`src/rtl/sd_sdram_copy_pkg.sv`:
```
// Shared definitions for the SD-to-SDRAM copy sequencer.
//   - copy_state_e       : sequencer states
//   - WORDS_PER_SEC_DEF  : default 16-bit words per 512-byte sector
//   - TIMEOUT_CYCLES_DEF : default no-progress watchdog limit (clk_sd cycles)
//   - WCNT_W             : width of the per-sector word counter
package sd_sdram_copy_pkg;

  localparam int unsigned WORDS_PER_SEC_DEF  = 256;
  localparam int unsigned TIMEOUT_CYCLES_DEF = 2_000_000;
  localparam int unsigned WCNT_W             = 9;

  typedef enum logic [2:0] {
    ST_IDLE,
    ST_LOAD,
    ST_ISSUE,
    ST_XFER,
    ST_NEXT,
    ST_DONE,
    ST_ERROR
  } copy_state_e;

endpackage

```
`src/rtl/sd_sdram_copy_ctrl_watchdog.sv`:
```
// copy_watchdog: loadable no-progress down-counter.
//   clk_i     : clock
//   rst_i     : synchronous active-high reset (counter to 0)
//   clear_i   : reload to LIMIT-1 (takes priority over enable_i)
//   enable_i  : count down one step per cycle, saturating at 0
//   expired_o : counter has reached 0; after a clear, this happens once
//               enable_i has been high for LIMIT cycles
module copy_watchdog #(
  parameter int unsigned LIMIT = 2_000_000
) (
  input  logic clk_i,
  input  logic rst_i,
  input  logic clear_i,
  input  logic enable_i,
  output logic expired_o
);

  localparam int unsigned     CNT_W    = (LIMIT > 1) ? $clog2(LIMIT) : 1;
  localparam logic [CNT_W-1:0] LOAD_VAL = CNT_W'(LIMIT - 1);

  logic [CNT_W-1:0] cnt_q, cnt_d;

  always_comb begin
    cnt_d = cnt_q;
    if (clear_i) begin
      cnt_d = LOAD_VAL;
    end else if (enable_i && (cnt_q != '0)) begin
      cnt_d = cnt_q - CNT_W'(1);
    end
  end

  always_ff @(posedge clk_i) begin
    if (rst_i) begin
      cnt_q <= '0;
    end else begin
      cnt_q <= cnt_d;
    end
  end

  assign expired_o = (cnt_q == '0);

endmodule

```
`src/rtl/sd_sdram_copy_ctrl.sv`:
```
// sd_sdram_copy_ctrl: copies sec_count consecutive SD sectors, starting at
// sec_addr_base, into the SDRAM write FIFO. Each 16-bit SD read word is
// forwarded with one registered cycle of latency.
// Optional feature: define COPY_CHECKSUM_EN to add the `checksum` output
// (16-bit wrap-around sum of all forwarded words of the job).
// Ports:
//   clk_sd, reset                 : clock, synchronous active-high reset
//   start, sec_addr_base, sec_count : job request and its parameters
//   sd_init_done, sdram_init_done : start is accepted only when both are 1
//   sd_rd_busy/en/data            : SD controller read port (inputs)
//   sd_rd_start_en, sd_rd_sec_addr: SD read request and sector address
//   sdram_wr_load/en/data         : SDRAM write FIFO control and data
//   busy, done, error, sec_done   : job status
module sd_sdram_copy_ctrl
  import sd_sdram_copy_pkg::*;
#(
  parameter int unsigned WORDS_PER_SEC  = WORDS_PER_SEC_DEF,
  parameter int unsigned TIMEOUT_CYCLES = TIMEOUT_CYCLES_DEF
) (
  input  logic        clk_sd,
  input  logic        reset,
  input  logic        start,
  input  logic [31:0] sec_addr_base,
  input  logic [15:0] sec_count,
  input  logic        sd_init_done,
  input  logic        sdram_init_done,
  input  logic        sd_rd_busy,
  input  logic        sd_rd_en,
  input  logic [15:0] sd_rd_data,
  output logic        sd_rd_start_en,
  output logic [31:0] sd_rd_sec_addr,
  output logic        sdram_wr_load,
  output logic        sdram_wr_en,
  output logic [15:0] sdram_wr_data,
  output logic        busy,
  output logic        done,
  output logic        error,
  output logic [15:0] sec_done
`ifdef COPY_CHECKSUM_EN
  ,
  output logic [15:0] checksum
`endif
);

  localparam logic [WCNT_W-1:0] WORDS_LIM = WCNT_W'(WORDS_PER_SEC);

  copy_state_e       state_q, state_d;
  logic [31:0]       addr_q;
  logic [15:0]       count_q;
  logic [15:0]       sec_done_q;
  logic [WCNT_W-1:0] wcnt_q;
  logic [WCNT_W-1:0] wcnt_inc;
  logic              error_q;
  logic              wr_en_q;
  logic [15:0]       wr_data_q;
  logic              accept;
  logic              overflow;
  logic              fwd;
  logic              wd_clear, wd_enable, wd_expired;

  assign accept   = (state_q == ST_IDLE) && start && sd_init_done && sdram_init_done;
  // A word arriving when the sector is already full is an error, not data.
  assign overflow = (state_q == ST_XFER) && sd_rd_en && (wcnt_q == WORDS_LIM);
  assign fwd      = (state_q == ST_XFER) && sd_rd_en && (wcnt_q != WORDS_LIM);
  // Count the word of this cycle before judging a busy fall in the same cycle.
  assign wcnt_inc = wcnt_q + WCNT_W'(sd_rd_en);

  assign wd_enable = (state_q == ST_ISSUE) || (state_q == ST_XFER);
  assign wd_clear  = (state_d != state_q) || sd_rd_en;

  copy_watchdog #(
    .LIMIT(TIMEOUT_CYCLES)
  ) u_watchdog (
    .clk_i    (clk_sd),
    .rst_i    (reset),
    .clear_i  (wd_clear),
    .enable_i (wd_enable),
    .expired_o(wd_expired)
  );

  always_comb begin
    state_d = state_q;
    unique case (state_q)
      ST_IDLE:  if (accept) state_d = ST_LOAD;
      ST_LOAD:  state_d = (count_q == '0) ? ST_DONE : ST_ISSUE;
      ST_ISSUE: begin
        if (sd_rd_busy)      state_d = ST_XFER;
        else if (wd_expired) state_d = ST_ERROR;
      end
      ST_XFER: begin
        if (overflow)                    state_d = ST_ERROR;
        else if (!sd_rd_busy)            state_d = (wcnt_inc == WORDS_LIM) ? ST_NEXT : ST_ERROR;
        else if (wd_expired && !sd_rd_en) state_d = ST_ERROR;
      end
      ST_NEXT:  state_d = ((sec_done_q + 16'd1) == count_q) ? ST_DONE : ST_ISSUE;
      ST_DONE:  state_d = ST_IDLE;
      ST_ERROR: state_d = ST_IDLE;
      default:  state_d = ST_IDLE;
    endcase
  end

  always_ff @(posedge clk_sd) begin
    if (reset) begin
      state_q    <= ST_IDLE;
      addr_q     <= '0;
      count_q    <= '0;
      sec_done_q <= '0;
      wcnt_q     <= '0;
      error_q    <= 1'b0;
      wr_en_q    <= 1'b0;
      wr_data_q  <= '0;
    end else begin
      state_q <= state_d;
      wr_en_q <= fwd;
      if (fwd) wr_data_q <= sd_rd_data;

      if (accept) begin
        addr_q     <= sec_addr_base;
        count_q    <= sec_count;
        sec_done_q <= '0;
        error_q    <= 1'b0;
      end

      if ((state_q == ST_LOAD) || (state_q == ST_NEXT)) begin
        wcnt_q <= '0;
      end else if (fwd) begin
        wcnt_q <= wcnt_q + WCNT_W'(1);
      end

      if (state_q == ST_NEXT) begin
        sec_done_q <= sec_done_q + 16'd1;
        addr_q     <= addr_q + 32'd1;
      end

      // Set on the edge that enters ERROR so the flag rises with that state.
      if (state_d == ST_ERROR) error_q <= 1'b1;
    end
  end

`ifdef COPY_CHECKSUM_EN
  logic [15:0] sum_q;

  always_ff @(posedge clk_sd) begin
    if (reset) begin
      sum_q <= '0;
    end else if (accept) begin
      sum_q <= '0;
    end else if (fwd) begin
      sum_q <= sum_q + sd_rd_data;
    end
  end

  assign checksum = sum_q;
`endif

  assign sd_rd_start_en = (state_q == ST_ISSUE);
  assign sd_rd_sec_addr = addr_q;
  assign sdram_wr_load  = (state_q == ST_LOAD);
  assign sdram_wr_en    = wr_en_q;
  assign sdram_wr_data  = wr_data_q;
  assign busy           = (state_q != ST_IDLE);
  assign done           = (state_q == ST_DONE);
  assign error          = error_q;
  assign sec_done       = sec_done_q;

endmodule

```
`config.mk`:
```
export PLATFORM = asap7
export DESIGN_NAME = sd_sdram_copy_ctrl
export DESIGN_NICKNAME = d
export VERILOG_FILES = /design/src/rtl/sd_sdram_copy_pkg.sv /design/src/rtl/sd_sdram_copy_ctrl_watchdog.sv /design/src/rtl/sd_sdram_copy_ctrl.sv
export SDC_FILE = /design/constraint.sdc
export NUM_CORES = 1
export LEC_CHECK = 0
export ABC_AREA = 1
export CAP_MARGIN = 20
export CORE_MARGIN = 1
export CORE_UTILIZATION = 55
export CORNER = BC
export CTS_CLUSTER_SIZE = 16
export DETAILED_ROUTE_END_ITERATION = 10
export DONT_BUFFER_PORTS = 1
export HOLD_SLACK_MARGIN = 5.0
export MAX_ROUTING_LAYER = M5
export PLACE_DENSITY_LB_ADDON = 0.15
export SLEW_MARGIN = 20
export SYNTH_ARGS = -nofsm -noshare
export SYNTH_HDL_FRONTEND = slang
export SYNTH_HIERARCHICAL = 1
export SYNTH_MINIMUM_KEEP_SIZE = 0
export SYNTH_SLANG_ARGS = --single-unit
export TNS_END_PERCENT = 100
```
`constraint.sdc`:
```
# times in ps, capacitances in fF
create_clock -name clk_sd -period 470 [get_ports clk_sd]
set_input_delay 23.5 -clock clk_sd [delete_from_list [all_inputs] [get_ports clk_sd]]
set_output_delay 23.5 -clock clk_sd [all_outputs]
set_load 10 [all_outputs]
```
After elaboration in Yosys (flattened, before gate mapping). Index checks and enable logic that the tools add are counted.

Register bits: 115. Bits of input ports: 71.

Add/subtract/negate cells: 5. Equality and inequality tests: 11. Muxes and demuxes: 18. Reductions and logical operators: 22.

Operators by type and width (count): $mux 32 (2); $mux 21 (2); $add 32x1->32 const B (1); $mux 16 (2); $mux 3 (8); $logic_not 21->1 (1); $reduce_bool 21->1 (1); $sub 21x1->21 const B (1); $eq 9x9->1 const B (2); $add 16x1->16 const B (1); $eq 16x16->1 (1); $logic_not 16->1 (1); $pmux 3 s5 (1); $add 9x1->9 (1); $add 9x1->9 const B (1); $eq 3x3->1 const B (3); $ne 9x9->1 const B (1); $logic_and 1x1->1 (8); $eq 3x2->1 const B (2); $reduce_bool 2->1 (3); $reduce_or 2->1 (2); $eq 3x1->1 const B (1); $logic_not 3->1 (1); $logic_or 1x1->1 (3); 5 further kinds (6).

Longest topological paths before layout.
Depth in word-level cells: 9. Mapped depth: 19.

Modules after synthesis. The synthesis kept the hierarchy.

By module, submodules not included: sd_sdram_copy_ctrl (times used 1, cells each 724, area an instance 86.109 um^2, sequential area each 27.410 um^2); copy_watchdog (times used 1, cells each 176, area an instance 20.937 um^2, sequential area each 6.124 um^2).

Worst setup path before layout. No wires, ideal clock.

Path kind: register -> register. From: register sec_done_q[10], in the netlist sec_done[10]. To: register u_watchdog.cnt_q[16]. Setup time: 12.5 ps. Data arrival time: 327.5 ps. Required time: 457.5 ps. Path slack: 129.9 ps. Stages on the path, launching flop included: 18. Path buffers: 0. Path through: DFFHQNx1 -> INVx1 -> NAND2x1 -> INVx1 -> NAND2x2 -> NOR2x2 -> INVx3 -> NAND3x1 -> NAND2x1 -> NOR2x1 -> NAND2x2 -> NOR2x2 -> AOI21x1 -> AOI21x1 -> NAND2x2 -> INVx1 -> NAND2x1 -> NOR2x1.

Cells in the longest elaborated chain, start to end: 7.

Ends and longest elaborated chain: from (decl) (RTL line sd_sdram_copy_ctrl.sv:50) `logic [15:0] sec_done_q;`; from (signal assigned) (RTL line sd_sdram_copy_ctrl.sv:131) `sec_done_q <= sec_done_q + 16'd1;`; $add 16x1->16 (RTL line sd_sdram_copy_ctrl.sv:95) `ST_NEXT: state_d = ((sec_done_q + 16'd1) == count_q) ? ST_DONE : ST_ISSUE;`; $eq 16x16->1 (RTL line sd_sdram_copy_ctrl.sv:95); $mux 3 (RTL line sd_sdram_copy_ctrl.sv:95); $pmux 3 s5 (RTL line sd_sdram_copy_ctrl.sv:83) `unique case (state_q)`; $ne 3x3->1 (RTL line sd_sdram_copy_ctrl.sv:69) `assign wd_clear = (state_d != state_q) || sd_rd_en;`; $logic_or 1x1->1 (RTL line sd_sdram_copy_ctrl.sv:69); via wd_clear (RTL line sd_sdram_copy_ctrl.sv:59) `logic wd_clear, wd_enable, wd_expired;`; $reduce_or 2->1 (no source line); to (signal assigned) (RTL line sd_sdram_copy_ctrl_watchdog.sv:36) `cnt_q <= cnt_d;`; to (decl) (RTL line sd_sdram_copy_ctrl_watchdog.sv:21) `logic [CNT_W-1:0] cnt_q, cnt_d;`.

The timed path passes the listed nets, and every way through them passes these cells. A chain may end at the register's enable or synchronous reset.

Final worst setup path.
From: register sec_done_q[0], in the netlist sec_done[0]. To: register u_watchdog.cnt_q[16].

Same word-level chain as after synthesis.

==> impl.org <==
** Run status
- The flow ran to the end, and the final reports show no timing, DRC or antenna violations.

** STA
- Upper clock frequency limit :: 2447 MHz
- The number of hold violations in the final report came to 0.
- Final Slew Violations :: 0
- Minimum setup slack in the final design :: 61.30 ps
- Fin Clk Skew :: 7.129 ps
- Setup violations remaining at the end of the flow were counted as 0.
- Final total negative setup slack :: 0 ps
- For the pin with the worst max-slew slack, the measured transition is 164.0 ps.
- Rel. slew slack :: 0.4875
- In the finished design, the share of the clock period the worst path needs comes to 0.8696.
- The clock period could shrink to 408.7 ps.
- The tightest hold path in the finished design has a slack of 5.687 ps.
- Setup repair after global routing left no endpoint under its margin.

** Final layout
- Post-route non-filler standard cell count :: 1236
- For this run, the post-layout net count is 1192.
- The sequential cells in the finished layout cover a total of 33.53 um2.
- Summing all multi-input logic gate instances after layout gives 63.45 um2.
- Layout overhead on the synthesized area :: 21.92%
- # fillers :: 948
- Antenna cells :: 0
- Of the cells placed in the final design, the portion with a size suffix greater than 1 is 0.4048.

** Detailed routing
- DRT Wirelength :: 2377 um
- For this run, design rule violations remaining after detail routing come to 0.
- Drt first-iter violations :: 154
- DRT M2 WL :: 850 um
- Length of the first detailed-routing pass in iterations :: 4
- Summed over all nets, wire length on M4 after detailed routing comes to 269 um.
- The detail route stage leaves a number of antenna-violating nets equal to 0.
- In the detailed route, the total length drawn on M3 is 1160 um.
- Across all layers, the routed design uses 8506 vias.
- Via-per-instance ratio :: 6.882
- DR WL/cell :: 1.923 um

** Placed design
- The wire-length estimate of the detail-placed layout is 1629 um.
- Post-placement worst setup slack :: 65.84 ps
- Cell total after placement :: 968
- Routability-driven placement finished with a final weighted congestion of 0.6284.
- During placement, the flow inserted port buffers numbering 0.

** Worst setup path
- For this run, the slowest stage of the critical path takes 63 ps.
- Classification of the worst setup path :: register to register
- For the worst setup path, the data required time is 526 ps.
- Worst endpoint data arrival time :: 465 ps
- Along the worst path, the maximum fanout reaches 12.
- Critical path startpoint category :: register
- Walking the worst path, the cells encountered are NOR2x2 > NAND2x2 > NOR2x2 > NAND2x2 > NOR2x2 > INVx3 > NAND3x1 > NAND2x1 > NOR2x1 > NAND2x2 > NOR2x2 > AOI21x1 > AOI21x1 > NAND2x2 > INVx1 > NAND2x1 > NOR2x1.
- CP Buf/Inv Count :: 2
- Broken down by cell family, the worst path's largest delay share belongs to simple AND/OR/NAND/NOR gates.
- The slowest stage of the critical path belongs to the cell DFFHQNx1_ASAP7_75t_R.
- Kind of capture point of the worst setup path :: register

** Global routing
- The number of global-route vias before repair is 8248.
- Global Route M4 Usage :: 0.04749
- M2 track demand over resource in global routing :: 0.2449
- The layer flagged by global routing as most heavily used is M2.
- GR Util All Layers :: 0.1512
- Total grt overflow :: 0
- Entering global routing, the biggest net connects 47 pins.
- The first global-routing pass estimated 3805 um of wire.
- For this run, global-route usage on M3 was measured as 0.2403.

** Floorplan
- The die covers 254.4 um2.
- Vertical die dimension :: 15.95 um
- The core region is 191.1 um2.
- Site Rows :: 51
- Io pins :: 141
- Die X :: 15.95 um
- For this configuration, the core starts out at a cell density of 0.5602.

** Synthesis
- Share of the synthesized area in the top cell type :: 0.3133
- Adder and majority gate portion of the synthesized area :: 0
- In the post-synthesis netlist, the cell with the most instances is INVx1_ASAP7_75t_R.
- Yosys attributes the largest share of cell area to DFFHQNx1_ASAP7_75t_R 31%, OA21x2_ASAP7_75t_R 8.2%, AOI21x1_ASAP7_75t_R 7.2%.
- Of the total synthesized cell area, the portion taken by XOR and XNOR cells is 0.03909.
- Dominant combinational cell family by area after synthesis :: compound AO/OA/AOI/OAI gates
- For this run, asynchronously set or reset flops after synthesis account for 0.
- Among all flip-flop cells after synthesis, the most frequent one is DFFHQNx1_ASAP7_75t_R.
- Synthesized area per cell :: 0.1189 um2
- Unique masters post-synth :: 37
- Count of synthesis-stage warnings from yosys :: 33
- Counting every net in the synthesized netlist gives 971.
- Synthesis handed over a netlist of 900 instances.
- Of the synthesized area, sequential elements account for 0.3133.
- Of the total synthesized cell area, the portion taken by AND, OR, NAND and NOR gates is 0.2710.
- Leading post-synthesis cells by instance count :: 146 x INVx1_ASAP7_75t_R, 115 x DFFHQNx1_ASAP7_75t_R, 86 x OA21x2_ASAP7_75t_R
- Complex-gate fraction of the synthesized area :: 0.2826
- Netlist Area Pre-Place :: 107.0 um2
- The biggest area contributor in the post-synthesis netlist is DFFHQNx1_ASAP7_75t_R.
- After synthesis the netlist holds a flip-flop and latch count of 115.

** Power
- PwrDens :: 10660 mW/mm2
- Leakage power of the design :: 0.08610 uW
- Overall power of the completed layout :: 1391 uW
- VDD sags by at most 0.004382 V.

** Min path
- Worst min path class :: primary input to register

** Clocking
- Number of clock buffers inserted by TritonCTS :: 17
- Clock-pin slew was measured on the worst setup and hold paths at 12 ps.
- In this run the number of H-tree levels came out at 4.
- Clock latency on the worst-skew pair, taken at its later pin, is 65 ps.
- After clock tree synthesis, the repair step resized 0 gates.
- Total number of clock tree sinks :: 115
- The clock passes through at most 2 buffers.
- Clk root buf :: BUFx4_ASAP7_75t_R
- TritonCTS built the clock tree.

** Job
- Max-cap violations in this run came to 0.
through the flow:
step | util | area, um2
2_1_floorplan | - | 107.0
3_3_place_gp | 0.5598 | 107.0
3_5_place_dp | 0.5608 | 107.2
4_1_cts | 0.6699 | 128.0
5_1_grt | 0.6829 | 130.5
6_report | 0.6829 | 130.5
path summary, 6_finish.rpt:
check	startpoint	endpoint	slack, ps	cells after the start
min	sec_count[11]	count_q[11]	6	4
max	sec_done[0]	u_watchdog/cnt_q[16]	61	17
max reg2reg	sec_done[0]	u_watchdog/cnt_q[16]	61	17
min reg2reg	sd_rd_sec_addr[3]	sd_rd_sec_addr[3]	37	1
timing repair:
item	4_1_cts	5_1_grt
setup buffers	0	0
endpoints found under the hold margin	90	24
hold buffers	202	34
sequential cells by signal, summed over array words and instances (netlist names):
register,count
sdram_wr_data,16
sec_done,16
count_q,16
error,1
sd_rd_sec_addr,32
u_watchdog/cnt_q,21
wcnt_q,9
sdram_wr_en,1
state_q,3
where the power goes:
part | internal [uW] | leakage, uW | switching [uW]
Clock | 316 | 0.00557 | 187
Sequential | 422 | 0.0188 | 31.0
Combinational | 169 | 0.0617 | 266
Total | 906 | 0.0861 | 484
cell families (layout without fill, tap and decap cells):
group | after synthesis | in the layout
flip-flops | 115 | 115
AND/OR/NAND/NOR | 292 | 292
XOR/XNOR | 26 | 26
buffers and inverters | 189 | 423
AO/OA/AOI/OAI | 278 | 278
routing by layer:
| layer | share of wire | vias up |
|---|---|---|
| M7 | 0 | - |
| M6 | 0 | 0 |
| M5 | 0.040 | 0 |
| M4 | 0.11 | 104 |
| M3 | 0.49 | 498 |
| M2 | 0.36 | 4503 |
| M1 | - | 3401 |
layout make-up:
cell class                      instances  area share
Multi-Input combinational cell        596      0.4862
Sequential cell                       115      0.2570
Timing Repair Buffer                  241      0.1361
Inverter                              150     0.05106
Clock buffer                           21     0.03765
Tap cell                              102     0.02279
Clock inverter                         11    0.009273
cells in the final DEF (no fill, tap or decap), types with 7 or more instances in the layout:
cell type / count
BUFx10_ASAP7_75t_R: 17
NAND3x1_ASAP7_75t_R: 18
AO32x1_ASAP7_75t_R: 17
AOI21x1_ASAP7_75t_R: 66
NAND2x1_ASAP7_75t_R: 84
OAI21x1_ASAP7_75t_R: 39
BUFx2_ASAP7_75t_R: 236
OR4x1_ASAP7_75t_R: 7
NOR2x2_ASAP7_75t_R: 8
AND4x1_ASAP7_75t_R: 11
INVx1_ASAP7_75t_R: 146
OA211x2_ASAP7_75t_R: 7
XOR2x2_ASAP7_75t_R: 24
AND2x2_ASAP7_75t_R: 36
AO21x1_ASAP7_75t_R: 45
OA21x2_ASAP7_75t_R: 86
AND3x1_ASAP7_75t_R: 32
DFFHQNx1_ASAP7_75t_R: 115
AO22x1_ASAP7_75t_R: 9
NOR2x1_ASAP7_75t_R: 70
NAND2x2_ASAP7_75t_R: 11
tightest hold or removal path: cells and delay by family:
kind                   cells  cell delay [ps]
AO/OA/AOI/OAI              1               21
buffers and inverters      3               36
Power figures use the tool's default switching activity.
